`src/rtl/audvid_pkg.sv`:
```
// Shared audio/video constants: default I2S word/FIFO sizes and receiver FSM encodings.
package audvid_pkg;

    localparam int SAMPLE_WIDTH_DEF = 16;
    localparam int FIFO_DEPTH_DEF   = 8;

    // Bit counter saturates at 31, so five bits are enough for any legal word.
    localparam int BIT_CNT_W = 5;

    localparam logic [1:0] ST_SYNC  = 2'd0;
    localparam logic [1:0] ST_LEFT  = 2'd1;
    localparam logic [1:0] ST_RIGHT = 2'd2;

endpackage

```
`src/rtl/audio_fifo.sv`:
```
// First-word-fall-through frame FIFO; a push while full is accepted only if a pop frees a slot.
module audio_fifo #(
    parameter int WIDTH = 32,
    parameter int DEPTH = 8
) (
    input  logic                      clk,
    input  logic                      rst_n,
    input  logic                      push,
    input  logic                      pop,
    input  logic [WIDTH-1:0]          wr_data,
    output logic [WIDTH-1:0]          rd_data,
    output logic                      full,
    output logic                      empty,
    output logic [$clog2(DEPTH):0]    count
);

    localparam int AW = $clog2(DEPTH);
    localparam int CW = AW + 1;

    logic [WIDTH-1:0] mem [DEPTH];
    logic [AW-1:0]    wr_ptr;
    logic [AW-1:0]    rd_ptr;
    logic             do_push;
    logic             do_pop;

    assign empty   = (count == '0);
    assign full    = (count == CW'(DEPTH));
    assign do_pop  = pop & ~empty;
    assign do_push = push & (~full | do_pop);
    assign rd_data = empty ? '0 : mem[rd_ptr];

    // NOTE: the storage array is deliberately not reset; the pointers and count define validity.
    always_ff @(posedge clk) begin
        if (do_push) begin
            mem[wr_ptr] <= wr_data;
        end
    end

    always_ff @(posedge clk or negedge rst_n) begin
        if (!rst_n) begin
            wr_ptr <= '0;
            rd_ptr <= '0;
            count  <= '0;
        end else begin
            if (do_push) begin
                wr_ptr <= wr_ptr + AW'(1);
            end
            if (do_pop) begin
                rd_ptr <= rd_ptr + AW'(1);
            end
            count <= count + CW'(do_push) - CW'(do_pop);
        end
    end

endmodule

```
`src/rtl/i2s_receiver.sv`:
```
// Philips I2S receiver: synchronizes the serial bus, deserializes left/right words and queues stereo frames.
module i2s_receiver
    import audvid_pkg::*;
#(
    parameter int SAMPLE_WIDTH = SAMPLE_WIDTH_DEF,
    parameter int FIFO_DEPTH   = FIFO_DEPTH_DEF
) (
    input  logic                          CLK,
    input  logic                          Reset,
    input  logic                          I2S_CLK,
    input  logic                          I2S_WS,
    input  logic                          I2S_DATA,
    output logic [2*SAMPLE_WIDTH-1:0]     OutputData,
    output logic                          DataValid,
    input  logic                          DataRead,
    output logic [$clog2(FIFO_DEPTH):0]   FifoCount,
    output logic                          Overflow,
    output logic                          FrameError,
    input  logic                          ClearFlags
);

    logic [1:0]              clk_sync;
    logic [1:0]              ws_sync;
    logic [1:0]              sd_sync;
    logic                    clk_prev;
    logic                    ws_prev;
    logic [SAMPLE_WIDTH-1:0] shift_reg;
    logic [SAMPLE_WIDTH-1:0] left_word;
    logic [BIT_CNT_W-1:0]    bit_cnt;
    logic [1:0]              state;
    logic [1:0]              state_next;

    logic                    bit_rise;
    logic                    ws;
    logic                    sd;
    logic                    word_end;
    logic                    len_ok;
    logic [SAMPLE_WIDTH-1:0] word;
    logic                    push;
    logic                    latch_left;
    logic                    frame_err;
    logic                    fifo_full;
    logic                    fifo_empty;
    logic                    overflow_evt;

    assign bit_rise = clk_sync[1] & ~clk_prev;
    assign ws       = ws_sync[1];
    assign sd       = sd_sync[1];
    assign word_end = bit_rise & (ws != ws_prev);
    assign word     = {shift_reg[SAMPLE_WIDTH-2:0], sd};
    assign len_ok   = (bit_cnt == BIT_CNT_W'(SAMPLE_WIDTH - 1));

    always_ff @(posedge CLK or negedge Reset) begin
        if (!Reset) begin
            clk_sync  <= '0;
            ws_sync   <= '0;
            sd_sync   <= '0;
            clk_prev  <= 1'b0;
            ws_prev   <= 1'b0;
            shift_reg <= '0;
            bit_cnt   <= '0;
        end else begin
            clk_sync <= {clk_sync[0], I2S_CLK};
            ws_sync  <= {ws_sync[0], I2S_WS};
            sd_sync  <= {sd_sync[0], I2S_DATA};
            clk_prev <= clk_sync[1];
            if (bit_rise) begin
                ws_prev   <= ws;
                shift_reg <= word;
                if (word_end) begin
                    bit_cnt <= '0;
                end else if (bit_cnt != '1) begin
                    bit_cnt <= bit_cnt + BIT_CNT_W'(1);
                end
            end
        end
    end

    // Length errors are only meaningful once aligned; SYNC ignores the partial words it skips.
    // NOTE: every output of this block gets a default first so no latch is inferred.
    always_comb begin
        state_next = state;
        push       = 1'b0;
        latch_left = 1'b0;
        frame_err  = 1'b0;
        if (word_end) begin
            case (state)
                ST_LEFT: begin
                    if (!len_ok) begin
                        frame_err  = 1'b1;
                        state_next = ST_SYNC;
                    end else if (ws) begin
                        latch_left = 1'b1;
                        state_next = ST_RIGHT;
                    end
                end
                ST_RIGHT: begin
                    if (!len_ok) begin
                        frame_err  = 1'b1;
                        state_next = ST_SYNC;
                    end else if (!ws) begin
                        push       = 1'b1;
                        state_next = ST_LEFT;
                    end
                end
                default: begin
                    if (!ws) begin
                        state_next = ST_LEFT;
                    end
                end
            endcase
        end
    end

    assign overflow_evt = push & fifo_full & ~(DataRead & ~fifo_empty);

    always_ff @(posedge CLK or negedge Reset) begin
        if (!Reset) begin
            state      <= ST_SYNC;
            left_word  <= '0;
            Overflow   <= 1'b0;
            FrameError <= 1'b0;
        end else begin
            state <= state_next;
            if (latch_left) begin
                left_word <= word;
            end
            if (overflow_evt) begin
                Overflow <= 1'b1;
            end else if (ClearFlags) begin
                Overflow <= 1'b0;
            end
            if (frame_err) begin
                FrameError <= 1'b1;
            end else if (ClearFlags) begin
                FrameError <= 1'b0;
            end
        end
    end

    audio_fifo #(
        .WIDTH (2 * SAMPLE_WIDTH),
        .DEPTH (FIFO_DEPTH)
    ) u_fifo (
        .clk     (CLK),
        .rst_n   (Reset),
        .push    (push),
        .pop     (DataRead),
        .wr_data ({left_word, word}),
        .rd_data (OutputData),
        .full    (fifo_full),
        .empty   (fifo_empty),
        .count   (FifoCount)
    );

    assign DataValid = ~fifo_empty;

endmodule

```
`config.mk`:
```
export PLATFORM = ihp-sg13g2
export DESIGN_NAME = i2s_receiver
export DESIGN_NICKNAME = d
export VERILOG_FILES = /design/src/rtl/audvid_pkg.sv /design/src/rtl/audio_fifo.sv /design/src/rtl/i2s_receiver.sv
export SDC_FILE = /design/constraint.sdc
export NUM_CORES = 1
export LEC_CHECK = 0
export ABC_AREA = 1
export BUFFER_PORTS_ARGS = -buffer_cell sg13g2_buf_4
export CORE_MARGIN = 17
export CORE_UTILIZATION = 55
export DETAILED_ROUTE_END_ITERATION = 16
export GPL_TIMING_DRIVEN = 0
export HOLD_SLACK_MARGIN = 0.03
export PLACE_DENSITY = 0.78
export SETUP_SLACK_MARGIN = 0.2
export SYNTH_ARGS = -nofsm -noshare
export SYNTH_HDL_FRONTEND = slang
export SYNTH_SLANG_ARGS = --single-unit
```
`constraint.sdc`:
```
create_clock -name CLK -period 2 [get_ports CLK]
set_clock_uncertainty 0.1 [all_clocks]
set_input_delay 0.1 -clock CLK [delete_from_list [all_inputs] [get_ports CLK]]
set_output_delay 0.1 -clock CLK [all_outputs]
set_load 0.1 [all_outputs]
```
==> flow_summary_export.csv, run 1 <==
group,metric,value,unit
placed_design,dp_cells,1997,
clock_network,clkSlewWorstSetupHoldPaths,0.03,ns
detailed_routing,ant_nets,0,
layout,fin_nets,2077,
synth,synth_comb_area_leader,"simple AND/OR/NAND/NOR gates",
global_routing,grt.total_usage,0.1437,
sta,setup_slack,0.2159,ns
clock_network,clock_sinks,314,
pwr,vdd_drop_max,10860,uV
die,die_width,253.2,um
sta,drv_fanout,0,
clock_network,clk_latency,0.31,ns
synth,synth_mux_area_frac,0,
global_routing,grt_pass1_vias,12790,
synth,synth-simple-area-share,0.2084,
synth,synth.area.top_cells,"dfrbpq_1, o21ai_1, nand2_1",
clock_network,cts_tree,"done",
min_path,hp-class,"flip-flop to flip-flop",
global_routing,antenna_found_initial,0,
worst_setup_path,path_max_fanout,8,
detailed_routing,drt_iter0_drc,1225,
pwr,p_per_area,419.6,mW/mm^2
layout,antennaDiodeCount,0,
status,status,"completed",
synth,synth.yosys.seq_area_share,0.5820,
worst_setup_path,r2r-start,"bit_cnt[0]$_DFFE_PN0P_",
sta,hold_viol_final,0,
placed_design,port_buffers,45,
layout,syn2layout_area_growth,27.60,%
sta,maxSlewHeadroom,0.8713,
run,cap_violations,0,
detailed_routing,wl_metal2,31590,um
pwr,totalPowerFinal,0.01415,W
layout,final_cells,2069,
detailed_routing,avgViaCountPerCell,6.488,
die,ioPinCount,46,
sta,min_period_over_period,0.8921,
synth,ys_ff_latch,314,
sta,setup_viol,0,
synth,syn_area,0.02643,mm^2
synth,synth_compound_area_frac,0.1300,
detailed_routing,wl_metal4,8125,um
detailed_routing,vias,13420,
placed_design,gp_congestion,0.4715,
layout,layout_common_cells,"nand2_1, dfrbpq_1, o21ai_1",
die,n_tap_cell,0,
detailed_routing,wl,71780,um
die,core_area,0.04716,mm^2
clock_network,htree_levels,3,
layout,num-fill-cells,2041,
clock_network,numCtsBuffers,49,
worst_setup_path,crit_required,1.80,ns
detailed_routing,drt_first_pass_iters,5,
sta,fin_setup_tns,0,ns
layout,largest_register_ff_count,256,
worst_setup_path,path_class,"flip-flop to primary output",
sta,drv_slew,0,
synth,yosys.area.top_type_share,0.5820,
synth,synthXorXnorAreaFrac,0.006591,
placed_design,dpl_worst_slack,-0.2358,ns
synth,yosys.area.top_type,"dfrbpq_1",
die,row_count,57,
synth,ys.warnings.count,1,
worst_setup_path,cp-start-kind,"flip-flop",
clock_network,clockBufferDepth,3,
global_routing,grt-ovfl-total,0,
layout,final_common_cell,"nand2_1",
sta,clock.fmax,560.5,MHz
sta,layout_min_cycle_time,1.784,ns
synth,synth.distinct_cells,25,
worst_setup_path,crit_start,"u_fifo.rd_ptr[0]$_DFFE_PN0P_",
die,dieArea,0.06412,mm^2
worst_setup_path,critPathArrivalTime,1.58,ns
die,start_util,0.5604,
placed_design,dp_hpwl,53280,um
global_routing,grt_max_degree,9,
layout,drive_gt1_frac,0.1498,
pwr,p_leak,1111,nW
worst_setup_path,setup.worst_path.end_class,"primary output",
detailed_routing,wl_per_cell,34.69,um
synth,syn_avg_cell_area,16.88,um^2
detailed_routing,dr_wl_metal3,31810,um
die,die_y,253.2,um
sta,worst_slew_pin_slew,0.3226,ns
synth,synth_cells,1566,
global_routing,grt_pass1_wl,102700,um
detailed_routing,drc,0,
sta,rsz0062_at_grt,"true",
clock_network,cts_root_buffer,"buf_8",
min_path,min_from,"ws_sync[0]$_DFF_PN0_",
==> metrics by stage <==
stage / util / hold slack (ns) / instance area, um^2
6_report: 0.7151 / 0.09276 / 33720
5_1_grt: 0.7151 / 0.09800 / 33720
4_1_cts: 0.6985 / 0.09352 / 32940
3_5_place_dp: 0.6337 / 0.08633 / 29890
3_3_place_gp: 0.6136 / 0.08368 / 28940
2_1_floorplan: - / 0.03223 / 28280
==> synth_stat cells <==
cell type and count:
and3_1 32, tiehi 1, buf_1 58, buf_8 19, nor2_1 10, o21ai_1 294
nand2_2 1, a22oi_1 40, buf_4 36, nand2_1 335, inv_4 1, nand3_1 137
a21oi_1 37, nor3_2 1, xnor2_1 9, inv_1 90, buf_2 3, nor2_2 2
xor2_1 3, nor2b_1 2, dfrbpq_1 314, nand3b_1 1, nor3_1 3, nand2b_1 134
nand4_1 3
==> routing by layer <==
metal,track usage,part of all wire
Metal2,0.3363,0.44
Metal3,0.2307,0.44
Metal4,0.01994,0.11
Metal5,0.0009602,0.0037
==> final timing paths <==
| check | to | slack (ns) | cells after the start |
|---|---|---|---|
| setup / recovery | OutputData[14] | 0.22 | 9 |
| hold / removal | ws_sync[1]$_DFF_PN0_ | 0.09 | 0 |
| setup reg to reg | u_fifo.mem[2][0]$_DFFE_PP_ | 0.28 | 11 |
| hold reg to reg | ws_sync[1]$_DFF_PN0_ | 0.09 | 0 |
| max in group asynchronous | FrameError$_DFFE_PN0P_ | 1.17 | 4 |
| min in group asynchronous | left_word[7]$_DFFE_PN0P_ | 0.25 | 3 |
==> area by class of cell <==
type / count / area, um^2 / share of cell area
sequential: 314 / 15390 / 0.4562
inverter: 91 / 509.8 / 0.01512
tie: 256 / 1858 / 0.05509
multi-input combinational: 1044 / 9135 / 0.2709
clock buffer: 50 / 2072 / 0.06144
buffer: 116 / 1620 / 0.04804
timing repair buffer: 198 / 3143 / 0.09318
==> report_power, final <==
| group | switching [W] | internal (W) |
|---|---|---|
| registers | 0.0000532 | 0.00856 |
| logic | 0.000327 | 0.0000936 |
| clock network | 0.00182 | 0.00330 |
| total | 0.00220 | 0.0119 |
==> worst max-delay path: stages, from the launching register on <==
cell,delay [ns]
dfrbpq_1,0.19
buf_8,0.09
inv_4,0.05
buf_1,0.18
buf_2,0.24
nand2b_1,0.09
nand3_1,0.05
nand3_1,0.12
and3_2,0.15
buf_8,0.12
==> timing repair <==
| item | in CTS | in global routing |
|---|---|---|
| setup buffers | 4 | 13 |
| endpoints found under the hold margin | 8 | 0 |
| setup endpoints to repair | 284 | 261 |
| resized for setup | 207 | 102 |
| pin swaps | 5 | 21 |
| hold buffers | 5 | 0 |
==> cells by family (layout without fill, tap and decap cells) <==
kind of cell	count (synthesis)	count (layout)
simple gates	661	661
compound gates	371	371
flops	314	314
buf+inv	207	455
xor+xnor	12	12
other cells	1	256
No activity file was read; power rests on OpenSTA's default activity.
==> run 2, diff against run 1 <==
--- a/config.mk
+++ b/config.mk
@@ -5,7 +5,6 @@
 export SDC_FILE = /design/constraint.sdc
 export NUM_CORES = 1
 export LEC_CHECK = 0
-export ABC_AREA = 1
 export BUFFER_PORTS_ARGS = -buffer_cell sg13g2_buf_4
 export CORE_MARGIN = 17
 export CORE_UTILIZATION = 55
==> flow_summary_export.csv, run 2 <==
group,metric,value,unit
worst_setup_path,path_depth,7,
global_routing,grt_pass1_vias,9377,
global_routing,grt.total_usage,0.1018,
detailed_routing,drc,0,
die,die_width,251.7,um
sta,min_period_over_period,0.8596,
worst_setup_path,cp_num_buf_inv,4,
synth,synth_mux_area_frac,0.2950,
sta,clock.fmax,581.7,MHz
clock_network,cts_tree,"done",
die,dieArea,0.06336,mm^2
layout,drive_gt1_frac,0.1677,
synth,synth.most_common_cell,"dfrbpq_1",
layout,final_util,0.6969,
worst_setup_path,setup.worst_path.end_class,"primary output",
global_routing,grt-ovfl-total,0,
worst_setup_path,crit_start,"u_fifo.rd_ptr[1]$_DFFE_PN0P_",
worst_setup_path,path_cells,"buf_1, buf_1, buf_4, mux4_1, nand2b_1, a21oi_2, buf_4",
synth,ys_top_cells_by_count,"dfrbpq_1, mux2_1, buf_1, mux4_1, nand2_1",
detailed_routing,drt_iter0_drc,419,
die,n_tap_cell,0,
worst_setup_path,crit_slowest_cell,"buf_1",
run,cap_violations,0,
layout,antennaDiodeCount,0,
worst_setup_path,crit_required,1.80,ns
global_routing,antenna_found_initial,0,
layout,final_cells,1443,
placed_design,port_buffers,44,
sta,drv_fanout,0,
status,status,"completed",
clock_network,numCtsBuffers,49,
layout,largest_register_ff_count,256,
synth,synth.yosys.seq_area_share,0.5901,
worst_setup_path,rr_worst_depth,11,
sta,setup_viol,0,
die,row_count,57,
synth,syn_avg_cell_area,26.79,um^2
sta,worst_slew_pin_slew,0.3377,ns
synth,synth_cells,973,
synth,yosys.area.top_type_share,0.5901,
sta,layout_min_cycle_time,1.719,ns
synth,synthXorXnorAreaFrac,0.005568,
clock_network,clkSlewWorstSetupHoldPaths,0.02,ns
clock_network,clk_latency,0.31,ns
pwr,vdd_drop_max,8651,uV
worst_setup_path,reg2reg_slack,0.29,ns
sta,rsz0062_at_grt,"true",
sta,hold_slack,0.06234,ns
worst_setup_path,cp-start-kind,"flip-flop",
sta,drv_slew,0,
pwr,p_per_area,448.6,mW/mm^2
die,ioPinCount,46,
placed_design,dp_hpwl,36580,um
clock_network,cts_root_buffer,"buf_8",
layout,layout_common_cells,"dfrbpq_1, mux2_1, tiehi",
placed_design,dp_cells,1365,
detailed_routing,avgViaCountPerCell,5.969,
pwr,totalPowerFinal,0.01461,W
synth,synthFlopType,"dfrbpq_1",
detailed_routing,vias,8613,
layout,num-fill-cells,1874,
detailed_routing,drt_first_pass_iters,4,
sta,hold_viol_final,0,
detailed_routing,wl,48890,um
synth,synth.area.top_cells,"dfrbpq_1, mux2_1, mux4_1",
worst_setup_path,path_max_fanout,8,
layout,fin_nets,1451,
worst_setup_path,r2r-start,"bit_cnt[0]$_DFFE_PN0P_",
detailed_routing,wl_per_cell,33.88,um
detailed_routing,ant_nets,0,
clock_network,htree_levels,3,
pwr,p_leak,1159,nW
synth,syn_area,0.02607,mm^2
global_routing,grt_max_degree,9,
synth,synth_comb_area_leader,"multiplexers",
synth,ys_ff_latch,314,
worst_setup_path,critPathMaxStageDelay,0.22,ns
synth,yosys.area.top_type,"dfrbpq_1",
die,start_util,0.5576,
worst_setup_path,crit_family,"buffers and inverters",
min_path,hp-class,"primary input to asynchronous set/reset pin",
die,core_area,0.04675,mm^2
layout,final_common_cell,"dfrbpq_1",
worst_setup_path,crit_path_end,"OutputData[14]",
synth,synth_compound_area_frac,0.01816,
worst_setup_path,r2r-end,"u_fifo.mem[7][10]$_DFFE_PP_",
synth,synth.distinct_cells,33,
worst_setup_path,critPathArrivalTime,1.52,ns
clock_network,clockBufferDepth,3,
die,die_y,251.7,um
synth,synth-simple-area-share,0.04469,
global_routing,grt_pass1_wl,72500,um
worst_setup_path,path_class,"flip-flop to primary output",
sta,maxSlewHeadroom,0.8653,
placed_design,gp_congestion,0.4610,
clock_network,clock_sinks,314,
layout,syn2layout_area_growth,24.97,%
synth,ys.warnings.count,1,
run 2: area by class of cell:
class	count	area, um^2	share of cell area
Clock buffer	50	2072	0.06360
Sequential cell	314	15390	0.4723
Inverter	13	72.58	0.002228
Tie cell	256	1858	0.05703
Multi-Input combinational cell	540	9622	0.2953
Buffer	105	1301	0.03993
Timing Repair Buffer	165	2266	0.06956
run 2: power by group:
part / internal [W] / switching [W]
clock: 0.00330 / 0.00179
sequential: 0.00873 / 0.0000539
combinational: 0.000202 / 0.000538
run 2: per-stage QoR:
step | cell area, um^2 | TNS, ns | setup WS (ns)
2_1_floorplan | 28020 | 0 | 0.1093
3_3_place_gp | 28660 | -0.7609 | -0.03142
3_5_place_dp | 29330 | -26.77 | -0.3924
4_1_cts | 32140 | 0 | 0.2005
5_1_grt | 32580 | 0 | 0.1858
6_report | 32580 | 0 | 0.2809
run 2: routing by layer:
| metal | part of all wire | vias to the layer above | track usage | wire (um) |
|---|---|---|---|---|
| Metal1 | - | 4504 | - | - |
| Metal2 | 0.54 | 3998 | 0.2475 | 26280 |
| Metal3 | 0.45 | 111 | 0.1667 | 22030 |
| Metal4 | 0.012 | 0 | 0.0008236 | 575 |
| Metal5 | 0 | - | 0 | 0 |
run 2: timing repair:
item,CTS,global route
hold buffers,5,0
hold endpoints to repair,7,0
pin swaps,6,8
setup buffers,11,12
setup endpoints to repair,254,231
resized for setup,123,53
cloned,0,0
run 2: how the worst min path moves through the flow:
stage	to	slack (ns)
2_1_floorplan	clk_sync[0]$_DFF_PN0_	0.03
3_3_place_gp	ws_sync[1]$_DFF_PN0_	0.08
3_5_place_dp	clk_sync[1]$_DFF_PN0_	0.08
4_1_cts	u_fifo.rd_ptr[2]$_DFFE_PN0P_	0.05
5_1_grt	u_fifo.rd_ptr[0]$_DFFE_PN0P_	0.04
6_report	u_fifo.rd_ptr[2]$_DFFE_PN0P_	0.06
run 2: cells by family after synthesis:
| logic type | count (synthesis) |
|---|---|
| AOI/OAI and AO/OA | 51 |
| xor gates and xnor gates | 10 |
| buffers and inverters | 118 |
| DFF | 314 |
| muxes | 353 |
| other | 1 |
| and+or+nand+nor | 126 |
==> run 3, diff against run 2 <==
--- a/config.mk
+++ b/config.mk
@@ -12,6 +12,7 @@
 export GPL_TIMING_DRIVEN = 0
 export HOLD_SLACK_MARGIN = 0.03
 export PLACE_DENSITY = 0.78
+export RECOVER_POWER = 100
 export SETUP_SLACK_MARGIN = 0.2
 export SYNTH_ARGS = -nofsm -noshare
 export SYNTH_HDL_FRONTEND = slang
==> constraint.sdc (replaced) <==
create_clock -name CLK -period 2 [get_ports CLK]
set_clock_uncertainty 0.1 [all_clocks]
set_input_delay 0.1 -clock CLK [delete_from_list [all_inputs] [get_ports CLK]]
set_output_delay 0.1 -clock CLK [all_outputs]
set_load 0.02 [all_outputs]
==> flow_summary_export.csv, run 3 (synthesis results as in run 2) <==
group,metric,value,unit
layout,drive_gt1_frac,0.1234,
pwr,totalPowerFinal,0.01461,W
worst_setup_path,crit_required,2.09,ns
die,die_width,251.7,um
sta,drv_fanout,0,
die,row_count,57,
pwr,p_per_area,450.7,mW/mm^2
placed_design,port_buffers,44,
worst_setup_path,path_class,"flip-flop to flip-flop",
worst_setup_path,crit_start,"ws_sync[1]$_DFF_PN0_",
sta,worst_slew_pin_slew,0.3450,ns
clock_network,clock_sinks,314,
placed_design,dp_cells,1366,
sta,fin_setup_tns,0,ns
global_routing,grt-ovfl-total,0,
die,die_y,251.7,um
layout,fin_nets,1459,
sta,layout_min_cycle_time,1.809,ns
layout,final_cells,1451,
min_path,min_from,"ws_sync[0]$_DFF_PN0_",
clock_network,cts_root_buffer,"buf_8",
pwr,p_leak,1160,nW
layout,final_util,0.6933,
global_routing,grt_pass1_vias,9530,
clock_network,clk_latency,0.31,ns
worst_setup_path,cp-start-kind,"flip-flop",
min_path,hp-class,"flip-flop to flip-flop",
global_routing,use_metal4,0.001235,
pwr,p_clk_frac,0.349,
layout,syn2layout_area_growth,24.33,%
sta,setup_slack,0.1907,ns
sta,min_period_over_period,0.9046,
layout,largest_register_ff_count,256,
detailed_routing,avgViaCountPerCell,6.052,
worst_setup_path,critPathArrivalTime,1.90,ns
clock_network,cts_tree,"done",
detailed_routing,drc,0,
global_routing,antenna_found_initial,0,
sta,hold_viol_final,0,
pwr,seqPwrFrac,0.601,
global_routing,gr-usage-metal2,0.2519,
min_path,hold_end,"ws_sync[1]$_DFF_PN0_",
min_path,whs_path_depth,0,
pwr,power.internal,0.01222,W
global_routing,grt.total_usage,0.1041,
die,core_area,0.04675,mm^2
pwr,pwr-share-comb,0.049,
layout,final_common_cell,"dfrbpq_1",
worst_setup_path,path_max_fanout,7,
detailed_routing,wl_per_cell,34.69,um
sta,setup_viol,0,
detailed_routing,vias,8782,
placed_design,dpl_worst_slack,-0.3355,ns
pwr,switching_share,0.1634,
sta,clock.fmax,552.7,MHz
clock_network,clkSlewWorstSetupHoldPaths,0.03,ns
sta,maxSlewHeadroom,0.8624,
die,ioPinCount,46,
global_routing,grt_max_degree,9,
worst_setup_path,rr_worst_depth,9,
worst_setup_path,setup.worst_path.end_class,"flip-flop",
clock_network,htree_levels,3,
worst_setup_path,reg2reg_slack,0.19,ns
detailed_routing,drt_iter0_drc,362,
global_routing,grt_pass1_wl,74120,um
worst_setup_path,r2r-end,"u_fifo.mem[2][31]$_DFFE_PP_",
clock_network,clockBufferDepth,3,
worst_setup_path,r2r-start,"ws_sync[1]$_DFF_PN0_",
pwr,vdd_drop_max,7665,uV
die,start_util,0.5576,
clock_network,numCtsBuffers,49,
detailed_routing,ant_nets,0,
run,cap_violations,0,
layout,layout_common_cells,"dfrbpq_1, mux2_1, tiehi",
die,dieArea,0.06336,mm^2
global_routing,use_metal3,0.1711,
detailed_routing,wl,50330,um
sta,drv_slew,0,
sta,rsz0062_at_grt,"true",
pwr,switching_power,0.002386,W
placed_design,gp_congestion,0.4675,
global_routing,busiest_layer,"Metal2",
die,n_tap_cell,0,
layout,antennaDiodeCount,0,
placed_design,dp_hpwl,37380,um
status,status,"completed",
detailed_routing,drt_first_pass_iters,4,
==> run 3: changes by cell type in the layout (fill, tap and decap cells not counted), moves of 3 or more <==
cell / before / now
buf_1: 116 / 156
a21oi_2: 24 / 2
buf_16: 42 / 50
buf_2: 24 / 17
buf_8: 73 / 57
a21oi_1: 12 / 34
dlygate4sd2_1: 0 / 3
buf_4: 60 / 39
==> run 3: through the flow <==
stage	area (um^2)	hold slack (ns)
after global routing	32410	0.09846
after detailed placement	29240	0.08827
after CTS	31930	0.09588
after global placement	28560	0.08418
after floorplan	27920	0.03223
final	32410	0.09117
==> run 3: power groups by stage <==
| stage | clock [W] | combinational [W] | sequential [W] |
|---|---|---|---|
| finish | 0.00510 | 0.000719 | 0.00878 |
| global route | 0.00533 | 0.000791 | 0.00879 |
| CTS | 0.00511 | 0.000712 | 0.00878 |
| detailed placement | 0 | 0.000700 | 0.00885 |
| global placement | 0 | 0.000560 | 0.00884 |
| floorplan | 0 | 0.000369 | 0.00883 |
==> run 3: per-layer routing <==
| metal | part of all wire | wire length [um] |
|---|---|---|
| Metal2 | 0.54 | 26970 |
| Metal3 | 0.44 | 22300 |
| Metal4 | 0.021 | 1063 |
| Metal5 | 0 | 0 |
==> run 3: layout make-up <==
type	instances	area, um^2
Tie cell	256	1858
Sequential cell	314	15380
Buffer	105	1330
Timing Repair Buffer	173	2205
Clock buffer	50	2072
Fill cell	1905	14340
Inverter	13	70.76
Multi-Input combinational cell	540	9491
==> run 3: worst max-delay path, stage by stage, from the launching register on <==
cell and delay [ns]:
dfrbpq_1 0.17, buf_1 0.16, xnor2_1 0.16, or3_2 0.20, nor4_2 0.22, and4_1 0.23
buf_8 0.11, buf_1 0.09, buf_1 0.09, mux2_1 0.16
==> run 3: what timing repair did <==
action	CTS	global route
gates resized for setup	108	65
setup buffers	7	22
hold buffers	6	0
pin swaps	6	9
endpoints found under the hold margin	8	0
setup endpoints to repair	255	232
==> run 3: worst max path at each step <==
| stage | end | slack (ns) |
|---|---|---|
| after floorplan | u_fifo.mem[1][1]$_DFFE_PP_ | 0.38 |
| after global placement | u_fifo.mem[5][11]$_DFFE_PP_ | -0.02 |
| after detailed placement | u_fifo.mem[5][11]$_DFFE_PP_ | -0.34 |
| after CTS | u_fifo.mem[6][28]$_DFFE_PP_ | 0.20 |
| after global routing | OutputData[18] | 0.1 |
| final | u_fifo.mem[2][31]$_DFFE_PP_ | 0.19 |
